<file path="src/rtl/pong_pkg.sv">
// pong_pkg: shared state type, default limits and small elaboration helpers
// for the score limit selector.
package pong_pkg;

    // Per-direction auto-repeat state.
    typedef enum logic [1:0] {
        IDLE   = 2'd0,
        DELAY  = 2'd1,
        REPEAT = 2'd2
    } rpt_state_e;

    localparam int          DEF_WIDTH        = 5;
    localparam int          DEF_MIN_VAL      = 1;
    localparam int          DEF_MAX_VAL      = 20;
    localparam int          DEF_INIT_VAL     = 1;
    localparam int unsigned DEF_REPEAT_DELAY = 50_000_000;
    localparam int unsigned DEF_REPEAT_RATE  = 10_000_000;

    function automatic int unsigned max_u(input int unsigned a,
                                          input int unsigned b);
        return (a > b) ? a : b;
    endfunction

    // Bits needed to count 0 .. n-1, at least one bit.
    function automatic int unsigned cnt_width(input int unsigned n);
        return (n > 1) ? $clog2(n) : 1;
    endfunction

endpackage

</file>
<file path="src/rtl/score_limit_ctrl_btn_repeat.sv">
// btn_repeat: one button direction -- 2-flop synchronizer, press/hold FSM
// with auto-repeat counter, and a single-cycle step request.
module btn_repeat
    import pong_pkg::*;
#(
    parameter int unsigned REPEAT_DELAY = DEF_REPEAT_DELAY,
    parameter int unsigned REPEAT_RATE  = DEF_REPEAT_RATE
) (
    input  logic clk,
    input  logic rst_n,
    input  logic btn_i,
    input  logic lock_i,
    input  logic other_i,
    output logic level_o,
    output logic step_o
);

    localparam int unsigned CW = cnt_width(max_u(REPEAT_DELAY, REPEAT_RATE));
    localparam logic [CW-1:0] DLY_LAST  = CW'(REPEAT_DELAY - 1);
    localparam logic [CW-1:0] RATE_LAST = CW'(REPEAT_RATE - 1);

    logic          s1_q;
    logic          s2_q;
    logic          v1_q;
    logic          v2_q;
    logic          armed_q;
    rpt_state_e    state_q;
    logic [CW-1:0] cnt_q;
    logic          go;
    logic          rel;

    // Synchronize the raw button; v*_q marks when s2_q holds a real sample.
    always_ff @(posedge clk or negedge rst_n) begin
        if (!rst_n) begin
            s1_q <= 1'b0;
            s2_q <= 1'b0;
            v1_q <= 1'b0;
            v2_q <= 1'b0;
        end else begin
            s1_q <= btn_i;
            s2_q <= s1_q;
            v1_q <= 1'b1;
            v2_q <= v1_q;
        end
    end

    // A press counts only when this button alone is held and lock is low.
    assign go      = s2_q & ~other_i & ~lock_i;
    assign rel     = v2_q & ~s2_q;
    assign level_o = s2_q;

    // Steps happen on the press itself and on each counter wrap.
    assign step_o = go & (((state_q == IDLE) & armed_q) |
                          ((state_q == DELAY) & (cnt_q == DLY_LAST)) |
                          ((state_q == REPEAT) & (cnt_q == RATE_LAST)));

    // Press FSM, repeat counter and the must-release-first flag.
    always_ff @(posedge clk or negedge rst_n) begin
        if (!rst_n) begin
            state_q <= IDLE;
            cnt_q   <= '0;
            armed_q <= 1'b0;
        end else begin
            armed_q <= lock_i ? rel : (armed_q | rel);
            if (!go) begin
                state_q <= IDLE;
                cnt_q   <= '0;
            end else begin
                unique case (state_q)
                    IDLE: begin
                        cnt_q <= '0;
                        if (armed_q) begin
                            state_q <= DELAY;
                        end
                    end
                    DELAY: begin
                        if (step_o) begin
                            state_q <= REPEAT;
                            cnt_q   <= '0;
                        end else begin
                            cnt_q <= cnt_q + CW'(1);
                        end
                    end
                    REPEAT: begin
                        cnt_q <= step_o ? '0 : cnt_q + CW'(1);
                    end
                    default: begin
                        state_q <= IDLE;
                        cnt_q   <= '0;
                    end
                endcase
            end
        end
    end

endmodule

</file>
<file path="src/rtl/score_limit_ctrl.sv">
// score_limit_ctrl: up/down score limit with hold-to-repeat buttons and lock.
// Define SCORE_LIMIT_WRAP_EN to wrap at the limits instead of saturating.
module score_limit_ctrl
    import pong_pkg::*;
#(
    parameter int          WIDTH        = DEF_WIDTH,
    parameter int          MIN_VAL      = DEF_MIN_VAL,
    parameter int          MAX_VAL      = DEF_MAX_VAL,
    parameter int          INIT_VAL     = DEF_INIT_VAL,
    parameter int unsigned REPEAT_DELAY = DEF_REPEAT_DELAY,
    parameter int unsigned REPEAT_RATE  = DEF_REPEAT_RATE
) (
    input  logic             clk,
    input  logic             rst_n,
    input  logic             inc_btn,
    input  logic             dec_btn,
    input  logic             lock,
    output logic [WIDTH-1:0] value,
    output logic             at_min,
    output logic             at_max,
    output logic             changed
);

    if (!(MIN_VAL >= 0 && MIN_VAL <= INIT_VAL && INIT_VAL <= MAX_VAL &&
          WIDTH >= 1 && WIDTH <= 30 && MAX_VAL < (1 << WIDTH) &&
          REPEAT_DELAY >= 1 && REPEAT_RATE >= 1)) begin : g_bad_cfg
        $error("score_limit_ctrl: illegal parameter combination");
    end

    localparam logic [WIDTH-1:0] MIN_V  = WIDTH'(MIN_VAL);
    localparam logic [WIDTH-1:0] MAX_V  = WIDTH'(MAX_VAL);
    localparam logic [WIDTH-1:0] INIT_V = WIDTH'(INIT_VAL);
    localparam logic INIT_AT_MIN = (INIT_VAL == MIN_VAL);
    localparam logic INIT_AT_MAX = (INIT_VAL == MAX_VAL);

`ifdef SCORE_LIMIT_WRAP_EN
    localparam logic [WIDTH-1:0] ABOVE_MAX = MIN_V;
    localparam logic [WIDTH-1:0] BELOW_MIN = MAX_V;
`else
    localparam logic [WIDTH-1:0] ABOVE_MAX = MAX_V;
    localparam logic [WIDTH-1:0] BELOW_MIN = MIN_V;
`endif

    logic             inc_lvl;
    logic             dec_lvl;
    logic             inc_step;
    logic             dec_step;
    logic [WIDTH-1:0] value_q;
    logic [WIDTH-1:0] value_d;
    logic             at_min_q;
    logic             at_max_q;
    logic             changed_q;

    btn_repeat #(
        .REPEAT_DELAY (REPEAT_DELAY),
        .REPEAT_RATE  (REPEAT_RATE)
    ) u_inc (
        .clk     (clk),
        .rst_n   (rst_n),
        .btn_i   (inc_btn),
        .lock_i  (lock),
        .other_i (dec_lvl),
        .level_o (inc_lvl),
        .step_o  (inc_step)
    );

    btn_repeat #(
        .REPEAT_DELAY (REPEAT_DELAY),
        .REPEAT_RATE  (REPEAT_RATE)
    ) u_dec (
        .clk     (clk),
        .rst_n   (rst_n),
        .btn_i   (dec_btn),
        .lock_i  (lock),
        .other_i (inc_lvl),
        .level_o (dec_lvl),
        .step_o  (dec_step)
    );

    // Next value: one step at most per cycle, clamped or wrapped at limits.
    always_comb begin
        value_d = value_q;
        if (inc_step) begin
            value_d = (value_q == MAX_V) ? ABOVE_MAX : value_q + WIDTH'(1);
        end else if (dec_step) begin
            value_d = (value_q == MIN_V) ? BELOW_MIN : value_q - WIDTH'(1);
        end
    end

    // Flags come from value_d so they line up with the registered value.
    always_ff @(posedge clk or negedge rst_n) begin
        if (!rst_n) begin
            value_q   <= INIT_V;
            at_min_q  <= INIT_AT_MIN;
            at_max_q  <= INIT_AT_MAX;
            changed_q <= 1'b0;
        end else begin
            value_q   <= value_d;
            at_min_q  <= (value_d == MIN_V);
            at_max_q  <= (value_d == MAX_V);
            changed_q <= (value_d != value_q);
        end
    end

    assign value   = value_q;
    assign at_min  = at_min_q;
    assign at_max  = at_max_q;
    assign changed = changed_q;

endmodule
</file>
<file path="config.mk">
export PLATFORM = asap7
export DESIGN_NAME = score_limit_ctrl
export DESIGN_NICKNAME = d
export VERILOG_FILES = /design/src/rtl/pong_pkg.sv /design/src/rtl/score_limit_ctrl_btn_repeat.sv /design/src/rtl/score_limit_ctrl.sv
export SDC_FILE = /design/constraint.sdc
export NUM_CORES = 1
export LEC_CHECK = 0
export BUFFER_PORTS_ARGS = -buffer_cell BUFx2_ASAP7_75t_R
export CAP_MARGIN = 20
export CORE_ASPECT_RATIO = 1.25
export CORE_UTILIZATION = 35
export CORNER = WC
export CTS_CLUSTER_DIAMETER = 10
export CTS_CLUSTER_SIZE = 25
export DETAILED_ROUTE_END_ITERATION = 12
export PLACE_DENSITY = 0.57
export SETUP_SLACK_MARGIN = 10.0
export SLEW_MARGIN = 20
export SYNTH_ARGS = -nofsm -noshare
export SYNTH_HDL_FRONTEND = slang
export SYNTH_SLANG_ARGS = --single-unit
</file>
<file path="constraint.sdc">
# times in ps, capacitances in fF
create_clock -name clk -period 640 [get_ports clk]
set_input_delay 64 -clock clk [delete_from_list [all_inputs] [get_ports clk]]
set_output_delay 64 -clock clk [all_outputs]
set_load 2 [all_outputs]
</file>
==> metrics.yaml, run 1 <==
run_status:
  run_status: "finished, final reports clean"
clocking:
  total_clock_sinks: 72
  clk_pin_slew_worst_paths_ps: 32
  post_cts_sizing: 0
  clk_root_buffer_cell: "BUFx4_ASAP7_75t_R"
  clk_latency_ps: 89
  clock_tree_buffer_depth: 2
  tritoncts: "done"
  cts_buffers: 9
  cts.htree.levels: 3
floorplanning:
  die_width_um: 12.9
  fp-row-count: 50
  ioPinCount: 13
  die_h_um: 15.6
  die_area_sq_um: 200
  floorplan.initialDensity_pct: 35.4
  coreArea_sq_um: 146
synthesis:
  yosys_synthesis_warning_count: 1
  largest_family_of_logic_cells_by_synthesized_area: "simple AND/OR/NAND/NOR gates"
  syn_area_per_cell_sq_um: 0.155
  synthAdderAreaFrac_pct: 0
  synth_common_cells: "DFFASRHQNx1_ASAP7_75t_R, AND3x1_ASAP7_75t_R, INVx1_ASAP7_75t_R, NAND2x1_ASAP7_75t_R"
  syn-cell-area_sq_um: 51.6
  synth_compound_gate_area_share_pct: 7.40
  synth_xor_area_share_pct: 5.28
  synth.top_cells.by_area: "DFFASRHQNx1_ASAP7_75t_R, AND3x1_ASAP7_75t_R, NAND2x1_ASAP7_75t_R"
  count_of_cell_types_in_the_netlist: 28
  most_instantiated_library_cell_after_synthesis: "DFFASRHQNx1_ASAP7_75t_R"
  yosys.area_share.simple_pct: 30.5
  yosysSeqAreaShare_pct: 52.9
  synth_top_area_share_pct: 52.9
  synth.largest_area_cell: "DFFASRHQNx1_ASAP7_75t_R"
  ys_async_sr_fraction_pct: 100
  postSynth.topFlopCell: "DFFASRHQNx1_ASAP7_75t_R"
  synth_seq_cells: 72
  syn-instance-count: 334
worst_setup_path:
  worst-endpoint-arrival_ps: 692
  cell_depth_of_the_worst_flop_to_flop_path: 8
  cp-start-kind: "flip-flop"
  r2r-start: "u_inc.cnt_q[4]"
  cp_data_required_time_ps: 702
  crit_fanout: 4
  worstSetupPathType: "flip-flop to flip-flop"
  setup.reg_to_reg.worst_slack_ps: 9
  timing.rr.end: "u_inc.cnt_q[24]"
  endpoint_kind: "flip-flop"
global_route:
  groute.layer.m4.usage_pct: 1.55
  gr-usage-m3_pct: 11.7
  top_usage_layer: "M2"
  via_count_of_the_first_global_routing_pass: 3099
  grt_use_total_pct: 5.51
  grt_pass1_wl_mm: 1.44
  grt_overflow: 0
  use_m2_pct: 11.9
  grt_start_max_net_pins: 52
sta:
  timing.final.crit_share_pct: 98.5
  timing.slew.headroom_pct: 53.9
  fmax_ghz: 1.59
  rsz0062_at_grt: "yes"
  report.final.setup_viol: 0
  post-route-worst-setup-slack_ps: 9.36
  slew_violations: 0
  skew_ps: 6.99
  transition_time_at_the_pin_with_the_least_slew_margin_ps: 147
  hold_viol_final: 0
  setup_tns_ps: 0
  finalWorstPathRequiredPeriod_ps: 631
worst_hold_path:
  hold_path_end: "u_dec.armed_q"
  worstHoldStart: "lock"
  min_delay_path_depth: 3
  timing.hold.worst.class: "primary input to flip-flop"
finish:
  antennaDiodeCount: 0
  area_grow_syn2layout_pct: 21.7
  final_nets: 465
  design_area_sq_um: 62.8
  total_of_fill_cells_in_the_finished_design: 753
  layout-drive-gt1-share_pct: 28.4
routing:
  drt-wirelength-per-cell_um: 1.57
  drt_pre_antenna_iters: 3
  antenna_left: 0
  detailed_route_via_count: 3422
  post_route_drc_violation_count: 0
  finalWirelength_um: 883
  drt_iter0_drc: 102
  route.detailed.vias_per_inst: 6.09
placed_design:
  hpwl_after_detailed_placement_um: 623
  final_weighted_congestion_in_routability_driven_placement: 0.505
  detailed_place.area_sq_um: 59.8
  place_worst_setup_slack_ps: 14.5
  io_buffer_count: 12
power:
  ir_drop_v: 0.00133
  p_leak_nw: 626
  total_power_w: 0.000179
  cellPowerDensity_mw_per_mm2: 2850
job:
  drv_cap: 0
-- critical path, stage by stage, from the launching register on --
cell                     delay, ps
DFFASRHQNx1_ASAP7_75t_R         98
OR5x2_ASAP7_75t_R               92
OR5x2_ASAP7_75t_R               77
OR5x2_ASAP7_75t_R               91
BUFx3_ASAP7_75t_R               34
OR3x1_ASAP7_75t_R               46
OR4x1_ASAP7_75t_R               79
XOR2x2_ASAP7_75t_R              58
AND2x2_ASAP7_75t_R              28
-- kinds of logic (layout without fill, tap and decap cells) --
group,Yosys count,after routing
buf+inv,40,96
xor+xnor,17,17
simple gates,170,170
compound gates,34,34
flops,72,72
other cells,1,73
-- routing by layer --
| metal | wire length (um) | vias to the layer above |
|---|---|---|
| M7 | 0 | - |
| M2 | 349 | 1977 |
| M3 | 472 | 106 |
| M5 | 16 | 0 |
| M6 | 0 | 0 |
| M1 | - | 1321 |
| M4 | 45 | 18 |
-- placed cells by master, fill, tap and decap left out, drive strengths merged, types with 11 or more instances in the layout --
master     Yosys  routed
OR2           17      17
OAI21         13      13
AND2          20      20
TIEHI          1      73
NAND2         26      26
DFFASRHQN     72      72
NOR2          11      11
INV           32      32
OR3           20      20
BUF            8      64
AND3          48      48
-- how the worst max path moves through the flow --
stage              startpoint         endpoint  slack [ps]  depth (start not counted)
2_1_floorplan  u_dec.cnt_q[1]  u_dec.cnt_q[23]         -66                         10
4_1_cts        u_inc.cnt_q[4]  u_inc.cnt_q[23]          11                          8
6_report       u_inc.cnt_q[4]  u_inc.cnt_q[24]           9                          8
3_3_place_gp   u_inc.cnt_q[4]  u_inc.cnt_q[23]          16                          8
5_1_grt        u_inc.cnt_q[4]  u_inc.cnt_q[23]          -2                          8
3_5_place_dp   u_inc.cnt_q[4]  u_inc.cnt_q[23]          14                          8
-- timing repair --
| action | 4_1_cts | 5_1_grt |
|---|---|---|
| endpoints found under the setup margin | 0 | 3 |
| hold endpoints to repair | 4 | 7 |
| hold buffers | 5 | 2 |
| setup buffers | 0 | 6 |
-- through the flow --
step	utilization, %	cells	hold WS (ps)
after floorplan	-	406	21.2
after global placement	41.0	534	67.8
after detailed placement	41.0	534	69.1
after CTS	42.3	552	14.0
after global routing	43.1	562	13.6
final	43.1	562	15.6
-- registers in the layout (all words and copies together), names as in the netlist, 2 cells and up --
register	count
u_dec.cnt_q	26
u_dec.state_q	2
u_inc.cnt_q	26
u_inc.state_q	2
value	5
-- cell type report --
cell class | count | area (sq um) | share of cell area [%]
flip-flops and latches | 72 | 27.3 | 43.4
multi-input cells | 221 | 22.3 | 35.5
repair buffers | 51 | 4.20 | 6.68
tie cells | 73 | 3.19 | 5.08
well taps | 100 | 2.92 | 4.64
clock buffers | 13 | 1.55 | 2.46
inverters | 32 | 1.40 | 2.23
-- power breakdown --
part	leakage [nW]	switching, W	internal [W]
combinational	461	0.0000198	0.0000149
clock	26.6	0.0000326	0.0000343
sequential	138	0.00000642	0.0000707
No activity file was read; power rests on OpenSTA's default activity.
==> run 2, diff against run 1 <==
--- a/config.mk
+++ b/config.mk
@@ -18,4 +18,6 @@
 export SLEW_MARGIN = 20
 export SYNTH_ARGS = -nofsm -noshare
 export SYNTH_HDL_FRONTEND = slang
+export SYNTH_HIERARCHICAL = 1
+export SYNTH_MINIMUM_KEEP_SIZE = 0
 export SYNTH_SLANG_ARGS = --single-unit
==> run 2 against run 1 <==
Clock skew up 0.35 ps. Flip-flop and latch count up 2. Critical endpoint is now at_max. First-iteration DRC count down 12%. Design area up 7.4%. Worst setup slack better by 1.7 ps. Utilization down 0.70 points.
==> metrics.yaml, run 2 <==
run_status:
  run_status: "finished, final reports clean"  # unchanged
floorplanning:
  fp-row-count: 52  # was 50
  die_area_sq_um: 217  # was 200 sq um
  floorplan.initialDensity_pct: 35.5  # was 35.4%
  die_h_um: 16.2  # was 15.6 um
  coreArea_sq_um: 159  # was 146 sq um
  ioPinCount: 13  # unchanged
  die_width_um: 13.4  # was 12.9 um
worst_setup_path:
  crit_path_cell_trace: "OR5x2 -> OR2x2 -> OR5x1 -> OA33x2 -> NOR2x2 -> AND5x2 -> OA21x2 -> XNOR2x2 -> INVx2 -> AND3x2"  # was OR5x2 -> OR5x2 -> OR5x2 -> BUFx3 -> OR3x1 -> OR4x1 -> XOR2x2 -> AND2x2
  cp-start-kind: "flip-flop"  # unchanged
  r2r-start: "u_dec/cnt_q[4]"  # was u_inc.cnt_q[4]
  worst-path-buf-inv: 1  # unchanged
  endpoint_kind: "flip-flop"  # unchanged
  crit_fanout: 6  # was 4
  timing.critical_path.slowest_stage_cell: "DFFASRHQNx1_ASAP7_75t_R"  # unchanged
  crit_family: "simple AND/OR/NAND/NOR gates"  # unchanged
  worstSetupPathType: "flip-flop to flip-flop"  # unchanged
  setup.reg_to_reg.worst_slack_ps: 11  # was 9 ps
  worst_path_largest_cell_delay_ps: 98  # about the same
  worst-endpoint-arrival_ps: 693  # was 692 ps
  timing.rr.end: "at_max"  # was u_inc.cnt_q[24]
  cell_depth_of_the_worst_flop_to_flop_path: 10  # was 8
  critPathLaunch: "u_dec/cnt_q[4]"  # was u_inc.cnt_q[4]
  cp_data_required_time_ps: 704  # was 702 ps
routing:
  m4WireLength_um: 45  # unchanged
  highest_layer: "M5"  # unchanged
  wl_m3_um: 515  # was 472 um
  drt_iter0_drc: 90  # was 102
  finalWirelength_um: 966  # was 883 um
  antenna_left: 0  # unchanged
  post_route_drc_violation_count: 0  # unchanged
  drt_pre_antenna_iters: 4  # was 3
  route.detailed.vias_per_inst: 6.27  # was 6.09
  detailed_route_via_count: 3753  # was 3422
  m2_length_um: 377  # was 349 um
  drt-wirelength-per-cell_um: 1.61  # was 1.57 um
placed_design:
  io_buffer_count: 12  # unchanged
  place_worst_setup_slack_ps: 3.60  # was 14.5 ps
  placedCellCount: 569  # was 534
  final_weighted_congestion_in_routability_driven_placement: 0.515  # was 0.505
  detailed_place.area_sq_um: 64.5  # was 59.8 sq um
  hpwl_after_detailed_placement_um: 695  # was 623 um
synthesis:
  ys_async_sr_fraction_pct: 100  # unchanged
  most_instantiated_library_cell_after_synthesis: "DFFASRHQNx1_ASAP7_75t_R"  # unchanged
  largest_family_of_logic_cells_by_synthesized_area: "simple AND/OR/NAND/NOR gates"  # unchanged
  yosys.area_share.simple_pct: 29.1  # was 30.5%
  synth.top_cells.by_area: "DFFASRHQNx1_ASAP7_75t_R, OAI21x1_ASAP7_75t_R, AND3x1_ASAP7_75t_R"  # was DFFASRHQNx1_ASAP7_75t_R, AND3x1_ASAP7_75t_R, NAND2x1_ASAP7_75t_R
  syn-instance-count: 363  # was 334
  synth_top_area_share_pct: 49.6  # was 52.9%
  synth_compound_gate_area_share_pct: 9.54  # was 7.40%
  syn-cell-area_sq_um: 56.5  # was 51.6 sq um
  synth.largest_area_cell: "DFFASRHQNx1_ASAP7_75t_R"  # unchanged
  yosysSeqAreaShare_pct: 49.6  # was 52.9%
  synth_seq_cells: 74  # was 72
  yosys_synthesis_warning_count: 34  # was 1
  synthAdderAreaFrac_pct: 0  # unchanged
  syn_area_per_cell_sq_um: 0.156  # was 0.155 sq um
  postSynth.topFlopCell: "DFFASRHQNx1_ASAP7_75t_R"  # unchanged
  synth_common_cells: "DFFASRHQNx1_ASAP7_75t_R, INVx1_ASAP7_75t_R, AND3x1_ASAP7_75t_R, NAND2x1_ASAP7_75t_R, OR3x1_ASAP7_75t_R"  # was DFFASRHQNx1_ASAP7_75t_R, AND3x1_ASAP7_75t_R, INVx1_ASAP7_75t_R, NAND2x1_ASAP7_75t_R
  count_of_cell_types_in_the_netlist: 39  # was 28
  synth_xor_area_share_pct: 5.39  # was 5.28%
sta:
  report.final.setup_viol: 0  # unchanged
  fmax_ghz: 1.59  # about the same
  timing.final.crit_share_pct: 98.3  # was 98.5%
  timing.slew.headroom_pct: 38.1  # was 53.9%
  post-route-worst-setup-slack_ps: 11.1  # was 9.36 ps
  rsz0062_at_grt: "yes"  # unchanged
  finalWorstPathRequiredPeriod_ps: 629  # was 631 ps
  transition_time_at_the_pin_with_the_least_slew_margin_ps: 198  # was 147 ps
  setup_tns_ps: 0  # unchanged
  hold_viol_final: 0  # unchanged
  slew_violations: 0  # unchanged
  skew_ps: 7.33  # was 6.99 ps
finish:
  antennaDiodeCount: 0  # unchanged
  area_grow_syn2layout_pct: 19.4  # was 21.7%
  total_of_fill_cells_in_the_finished_design: 773  # was 753
  count_of_non_filler_cells_in_the_finished_layout: 599  # was 562
  final_nets: 495  # was 465
  layout.cells.most_common_list: "TIEHIx1_ASAP7_75t_R, DFFASRHQNx1_ASAP7_75t_R, BUFx2_ASAP7_75t_R"  # was TIEHIx1_ASAP7_75t_R, DFFASRHQNx1_ASAP7_75t_R, AND3x1_ASAP7_75t_R, BUFx2_ASAP7_75t_R, INVx1_ASAP7_75t_R
  design_area_sq_um: 67.5  # was 62.8 sq um
  layout.cells.most_common: "TIEHIx1_ASAP7_75t_R"  # unchanged
  layout-drive-gt1-share_pct: 33.7  # was 28.4%
clocking:
  cts_buffers: 9  # unchanged
  clk_root_buffer_cell: "BUFx4_ASAP7_75t_R"  # unchanged
  cts.htree.levels: 3  # unchanged
  clock_tree_buffer_depth: 2  # unchanged
  clk_latency_ps: 93  # was 89 ps
  total_clock_sinks: 74  # was 72
  clk_pin_slew_worst_paths_ps: 37  # was 32 ps
  tritoncts: "done"  # unchanged
power:
  portion_of_total_power_attributed_to_sequential_cells_pct: 40.9  # was 43.1%
  cellPowerDensity_mw_per_mm2: 2900  # was 2850 mW/mm^2
  ir_drop_v: 0.000929  # was 0.00133 V
  switchingPower_w: 0.0000655  # was 0.0000589 W
  total_power_w: 0.000196  # was 0.000179 W
  p_int_w: 0.000129  # was 0.000120 W
  power.share.clock_pct: 41.1  # was 37.3%
  p_leak_nw: 687  # was 626 nW
  share_comb_of_total_power_pct: 17.9  # was 19.7%
  swShare_pct: 33.5  # was 32.8%
global_route:
  via_count_of_the_first_global_routing_pass: 3597  # was 3099
  grt_overflow: 0  # unchanged
  grt_pass1_wl_mm: 1.62  # was 1.44 mm
  grt_use_total_pct: 5.77  # was 5.51%
  grt_start_max_net_pins: 44  # was 52
worst_hold_path:
  timing.hold.worst.class: "primary input to asynchronous set/reset pin"  # was primary input to flip-flop
job:
  drv_cap: 0  # unchanged
==> run 2: worst max-delay path by stage <==
stage,to,cells past startpoint
4_1_cts,at_max,11
3_5_place_dp,at_max,10
2_1_floorplan,at_max,10
6_report,at_max,10
5_1_grt,at_max,10
3_3_place_gp,at_max,10
==> run 2: layout make-up <==
type                            count  area (sq um)  share of cell area [%]
Clock buffer                       14          1.82                    2.70
Clock inverter                      2         0.190                   0.281
Inverter                           36          1.66                    2.46
Tie cell                           76          3.32                    4.92
Tap cell                          104          3.03                    4.49
Multi-Input combinational cell    235          25.2                    37.3
Timing Repair Buffer               58          4.27                    6.33
Sequential cell                    74          28.1                    41.6
==> run 2: kinds of logic (layout without fill, tap and decap cells) <==
logic type	after synthesis	in the layout
simple gates	171	171
flops	74	74
buf+inv	51	110
compound gates	45	45
xor+xnor	19	19
other cells	3	76
==> run 2: what timing repair did <==
item                                   in CTS  in global routing
gates resized for setup                     0                  0
cloned                                      0                  0
pin swaps                                   2                  1
endpoints found under the hold margin      33                  0
hold buffers                                6                  0
setup endpoints to repair                   1                  2
setup buffers                               5                  3
==> run 2: metal layers <==
layer,vias to the layer above,GRT usage (%)
M4,23,1.25
M7,-,0
M3,136,12.2
M6,0,0
M1,1429,-
M2,2165,12.1
M5,0,2.52
==> run 2: through the flow <==
stage | hold WS [ps] | utilization [%]
2_1_floorplan | 21.2 | -
4_1_cts | 7.75 | 42.3
3_3_place_gp | 67.3 | 40.5
6_report | 8.15 | 42.4
3_5_place_dp | 69.4 | 40.5
5_1_grt | 3.41 | 42.4
==> run 2: power groups by stage <==
stage,clock network [W],registers [W],logic [W]
detailed placement,0,0.0000820,0.0000345
CTS,0.0000817,0.0000800,0.0000351
global route,0.0000852,0.0000804,0.0000370
finish,0.0000804,0.0000800,0.0000351
floorplan,0,0.0000782,0.0000330
global placement,0,0.0000817,0.0000342
==> run 3, diff against run 2 <==
--- a/config.mk
+++ b/config.mk
@@ -8,12 +8,13 @@
 export BUFFER_PORTS_ARGS = -buffer_cell BUFx2_ASAP7_75t_R
 export CAP_MARGIN = 20
 export CORE_ASPECT_RATIO = 1.25
-export CORE_UTILIZATION = 35
+export CORE_UTILIZATION = 50
 export CORNER = WC
 export CTS_CLUSTER_DIAMETER = 10
 export CTS_CLUSTER_SIZE = 25
 export DETAILED_ROUTE_END_ITERATION = 12
-export PLACE_DENSITY = 0.57
+export GPL_TIMING_DRIVEN = 0
+export PLACE_DENSITY = 0.74
 export SETUP_SLACK_MARGIN = 10.0
 export SLEW_MARGIN = 20
 export SYNTH_ARGS = -nofsm -noshare
==> run 3 against run 2 <==
Maximum frequency fell by 1.6%. Power down 2.2%. Largest power group is now registers. Combinational power grew 31%.
==> metrics.yaml, run 3 (synthesized netlist as in run 2, its figures left out) <==
power:
  portion_of_total_power_attributed_to_sequential_cells_pct: 40.2  # was 40.9%
  share_comb_of_total_power_pct: 24.1  # was 17.9%
  power.share.clock_pct: 35.7  # was 41.1%
  ir_drop_v: 0.00121  # was 0.000929 V
  cellPowerDensity_mw_per_mm2: 2780  # was 2900 mW/mm^2
  p_leak_nw: 743  # was 687 nW
  p_int_w: 0.000124  # was 0.000129 W
  swShare_pct: 34.7  # was 33.5%
  total_power_w: 0.000191  # was 0.000196 W
  switchingPower_w: 0.0000663  # was 0.0000655 W
clocking:
  cts_buffers: 9  # unchanged
  cts.htree.levels: 3  # unchanged
  clk_pin_slew_worst_paths_ps: 37  # about the same
  clk_root_buffer_cell: "BUFx4_ASAP7_75t_R"  # unchanged
  clk_latency_ps: 92  # was 93 ps
  tritoncts: "done"  # unchanged
  clock_tree_buffer_depth: 2  # unchanged
  total_clock_sinks: 74  # unchanged
floorplanning:
  die_area_sq_um: 160  # was 217 sq um
  ioPinCount: 13  # unchanged
  die_width_um: 11.5  # was 13.4 um
  die_h_um: 13.9  # was 16.2 um
  coreArea_sq_um: 110  # was 159 sq um
  floorplan.initialDensity_pct: 51.5  # was 35.5%
  fp-row-count: 43  # was 52
routing:
  antenna_left: 0  # unchanged
  finalWirelength_um: 956  # was 966 um
  drt_iter0_drc: 110  # was 90
  route.detailed.vias_per_inst: 6.46  # was 6.27
  drt_pre_antenna_iters: 3  # was 4
  drt-wirelength-per-cell_um: 1.61  # about the same
  detailed_route_via_count: 3827  # was 3753
  post_route_drc_violation_count: 0  # unchanged
global_route:
  grt_use_total_pct: 7.45  # was 5.77%
  grt_pass1_wl_mm: 1.60  # was 1.62 mm
  grt_overflow: 0  # unchanged
  via_count_of_the_first_global_routing_pass: 3503  # was 3597
  grt_start_max_net_pins: 34  # was 44
sta:
  timing.final.crit_share_pct: 99.8  # was 98.3%
  hold_viol_final: 0  # unchanged
  post-route-worst-setup-slack_ps: 1.06  # was 11.1 ps
  transition_time_at_the_pin_with_the_least_slew_margin_ps: 109  # was 198 ps
  fmax_ghz: 1.57  # was 1.59 GHz
  finalWorstPathRequiredPeriod_ps: 639  # was 629 ps
  setup_tns_ps: 0  # unchanged
  timing.slew.headroom_pct: 65.8  # was 38.1%
  skew_ps: 7.57  # was 7.33 ps
  report.final.setup_viol: 0  # unchanged
  slew_violations: 0  # unchanged
  rsz0062_at_grt: "yes"  # unchanged
placed_design:
  final_weighted_congestion_in_routability_driven_placement: 0.538  # was 0.515
  place_worst_setup_slack_ps: -45.2  # was 3.60 ps
  io_buffer_count: 12  # unchanged
  hpwl_after_detailed_placement_um: 660  # was 695 um
finish:
  layout.cells.most_common: "TIEHIx1_ASAP7_75t_R"  # unchanged
  final-seq-area_sq_um: 28.1  # unchanged
  layout.cells.most_common_list: "TIEHIx1_ASAP7_75t_R, DFFASRHQNx1_ASAP7_75t_R, BUFx2_ASAP7_75t_R"  # unchanged
  layout-drive-gt1-share_pct: 35.2  # was 33.7%
  antennaDiodeCount: 0  # unchanged
  final_nets: 506  # was 495
  total_of_fill_cells_in_the_finished_design: 565  # was 773
  area_grow_syn2layout_pct: 21.5  # was 19.4%
  multi_input_logic_area_sq_um: 25.2  # about the same
worst_setup_path:
  cp-start-kind: "flip-flop"  # unchanged
  timing.rr.end: "at_max"  # unchanged
  endpoint_kind: "flip-flop"  # unchanged
  setup.reg_to_reg.worst_slack_ps: 1  # was 11 ps
  r2r-start: "u_dec/cnt_q[0]"  # was u_dec/cnt_q[4]
  worstSetupPathType: "flip-flop to flip-flop"  # unchanged
  worst-endpoint-arrival_ps: 701  # was 693 ps
  cell_depth_of_the_worst_flop_to_flop_path: 10  # unchanged
  crit_fanout: 6  # unchanged
  cp_data_required_time_ps: 702  # was 704 ps
worst_hold_path:
  min_delay_path_depth: 3
  worstHoldStart: "lock"
  hold_path_end: "u_dec/armed_q"
  timing.hold.worst.class: "primary input to flip-flop"  # was primary input to asynchronous set/reset pin
run_status:
  run_status: "finished, final reports clean"  # unchanged
job:
  drv_cap: 0  # unchanged
-- run 3: worst max path at each step --
stage / from / endpoint / slack [ps]
after floorplan: u_dec/cnt_q[1] / at_max / -17
after global routing: u_dec/cnt_q[0] / at_max / -11
final: u_dec/cnt_q[0] / at_max / 1
after CTS: u_dec/cnt_q[0] / at_max / -5
after detailed placement: u_dec/cnt_q[1] / at_max / -45
after global placement: u_dec/cnt_q[1] / at_max / -41
-- run 3: repair_timing --
item                                    in CTS  in global routing
pin swaps                                    9                 10
endpoints found under the setup margin       3                  3
hold buffers                                 8                  0
endpoints found under the hold margin       17                  0
gates resized for setup                      0                  1
setup buffers                               22                 10
-- run 3: cell type report --
class	instances	area share, %
sequential	74	40.8
clock buffer	12	1.95
clock inverter	4	0.446
timing repair buffer	54	6.56
tap	86	3.65
inverter	36	2.42
buffer	15	2.59
multi-input combinational	235	36.7
tie	76	4.84
-- run 3: per-stage QoR --
stage,std cells,utilization (%),hold WS [ps],cell area (sq um)
after floorplan,436,-,21.2,60.0
after global placement,534,57.7,67.3,63.4
after detailed placement,536,58.4,68.0,64.0
after CTS,582,61.8,10.1,67.9
after global routing,592,62.6,6.62,68.7
final,592,62.6,12.3,68.7
-- run 3: worst max-delay path, stage by stage, from the launching register on --
cell and delay [ps]:
DFFASRHQNx1_ASAP7_75t_R 98, OR5x2_ASAP7_75t_R 94, OR2x2_ASAP7_75t_R 42, OR5x1_ASAP7_75t_R 69, OA33x2_ASAP7_75t_R 67, NOR2x2_ASAP7_75t_R 29
AND5x2_ASAP7_75t_R 61, OA21x2_ASAP7_75t_R 38, XNOR2x2_ASAP7_75t_R 56, INVx2_ASAP7_75t_R 14, AND3x2_ASAP7_75t_R 38
-- run 3: layer usage --
| metal | GRT usage [%] | routed length [um] | share of wire, % | vias up |
|---|---|---|---|---|
| M1 | - | - | - | 1451 |
| M6 | 0 | 0 | 0 | 0 |
| M5 | 2.38 | 16 | 1.7 | 0 |
| M7 | 0 | 0 | 0 | - |
| M4 | 1.68 | 58 | 6.1 | 15 |
| M2 | 16.3 | 363 | 38 | 2187 |
| M3 | 16.0 | 517 | 54 | 174 |
-- run 3: power by group through the flow --
stage	Clock [W]	Sequential, W	Combinational (W)
2_1_floorplan	0	0.0000782	0.0000330
3_3_place_gp	0	0.0000788	0.0000420
3_5_place_dp	0	0.0000788	0.0000434
4_1_cts	0.0000692	0.0000769	0.0000448
5_1_grt	0.0000726	0.0000772	0.0000482
6_report	0.0000682	0.0000770	0.0000461
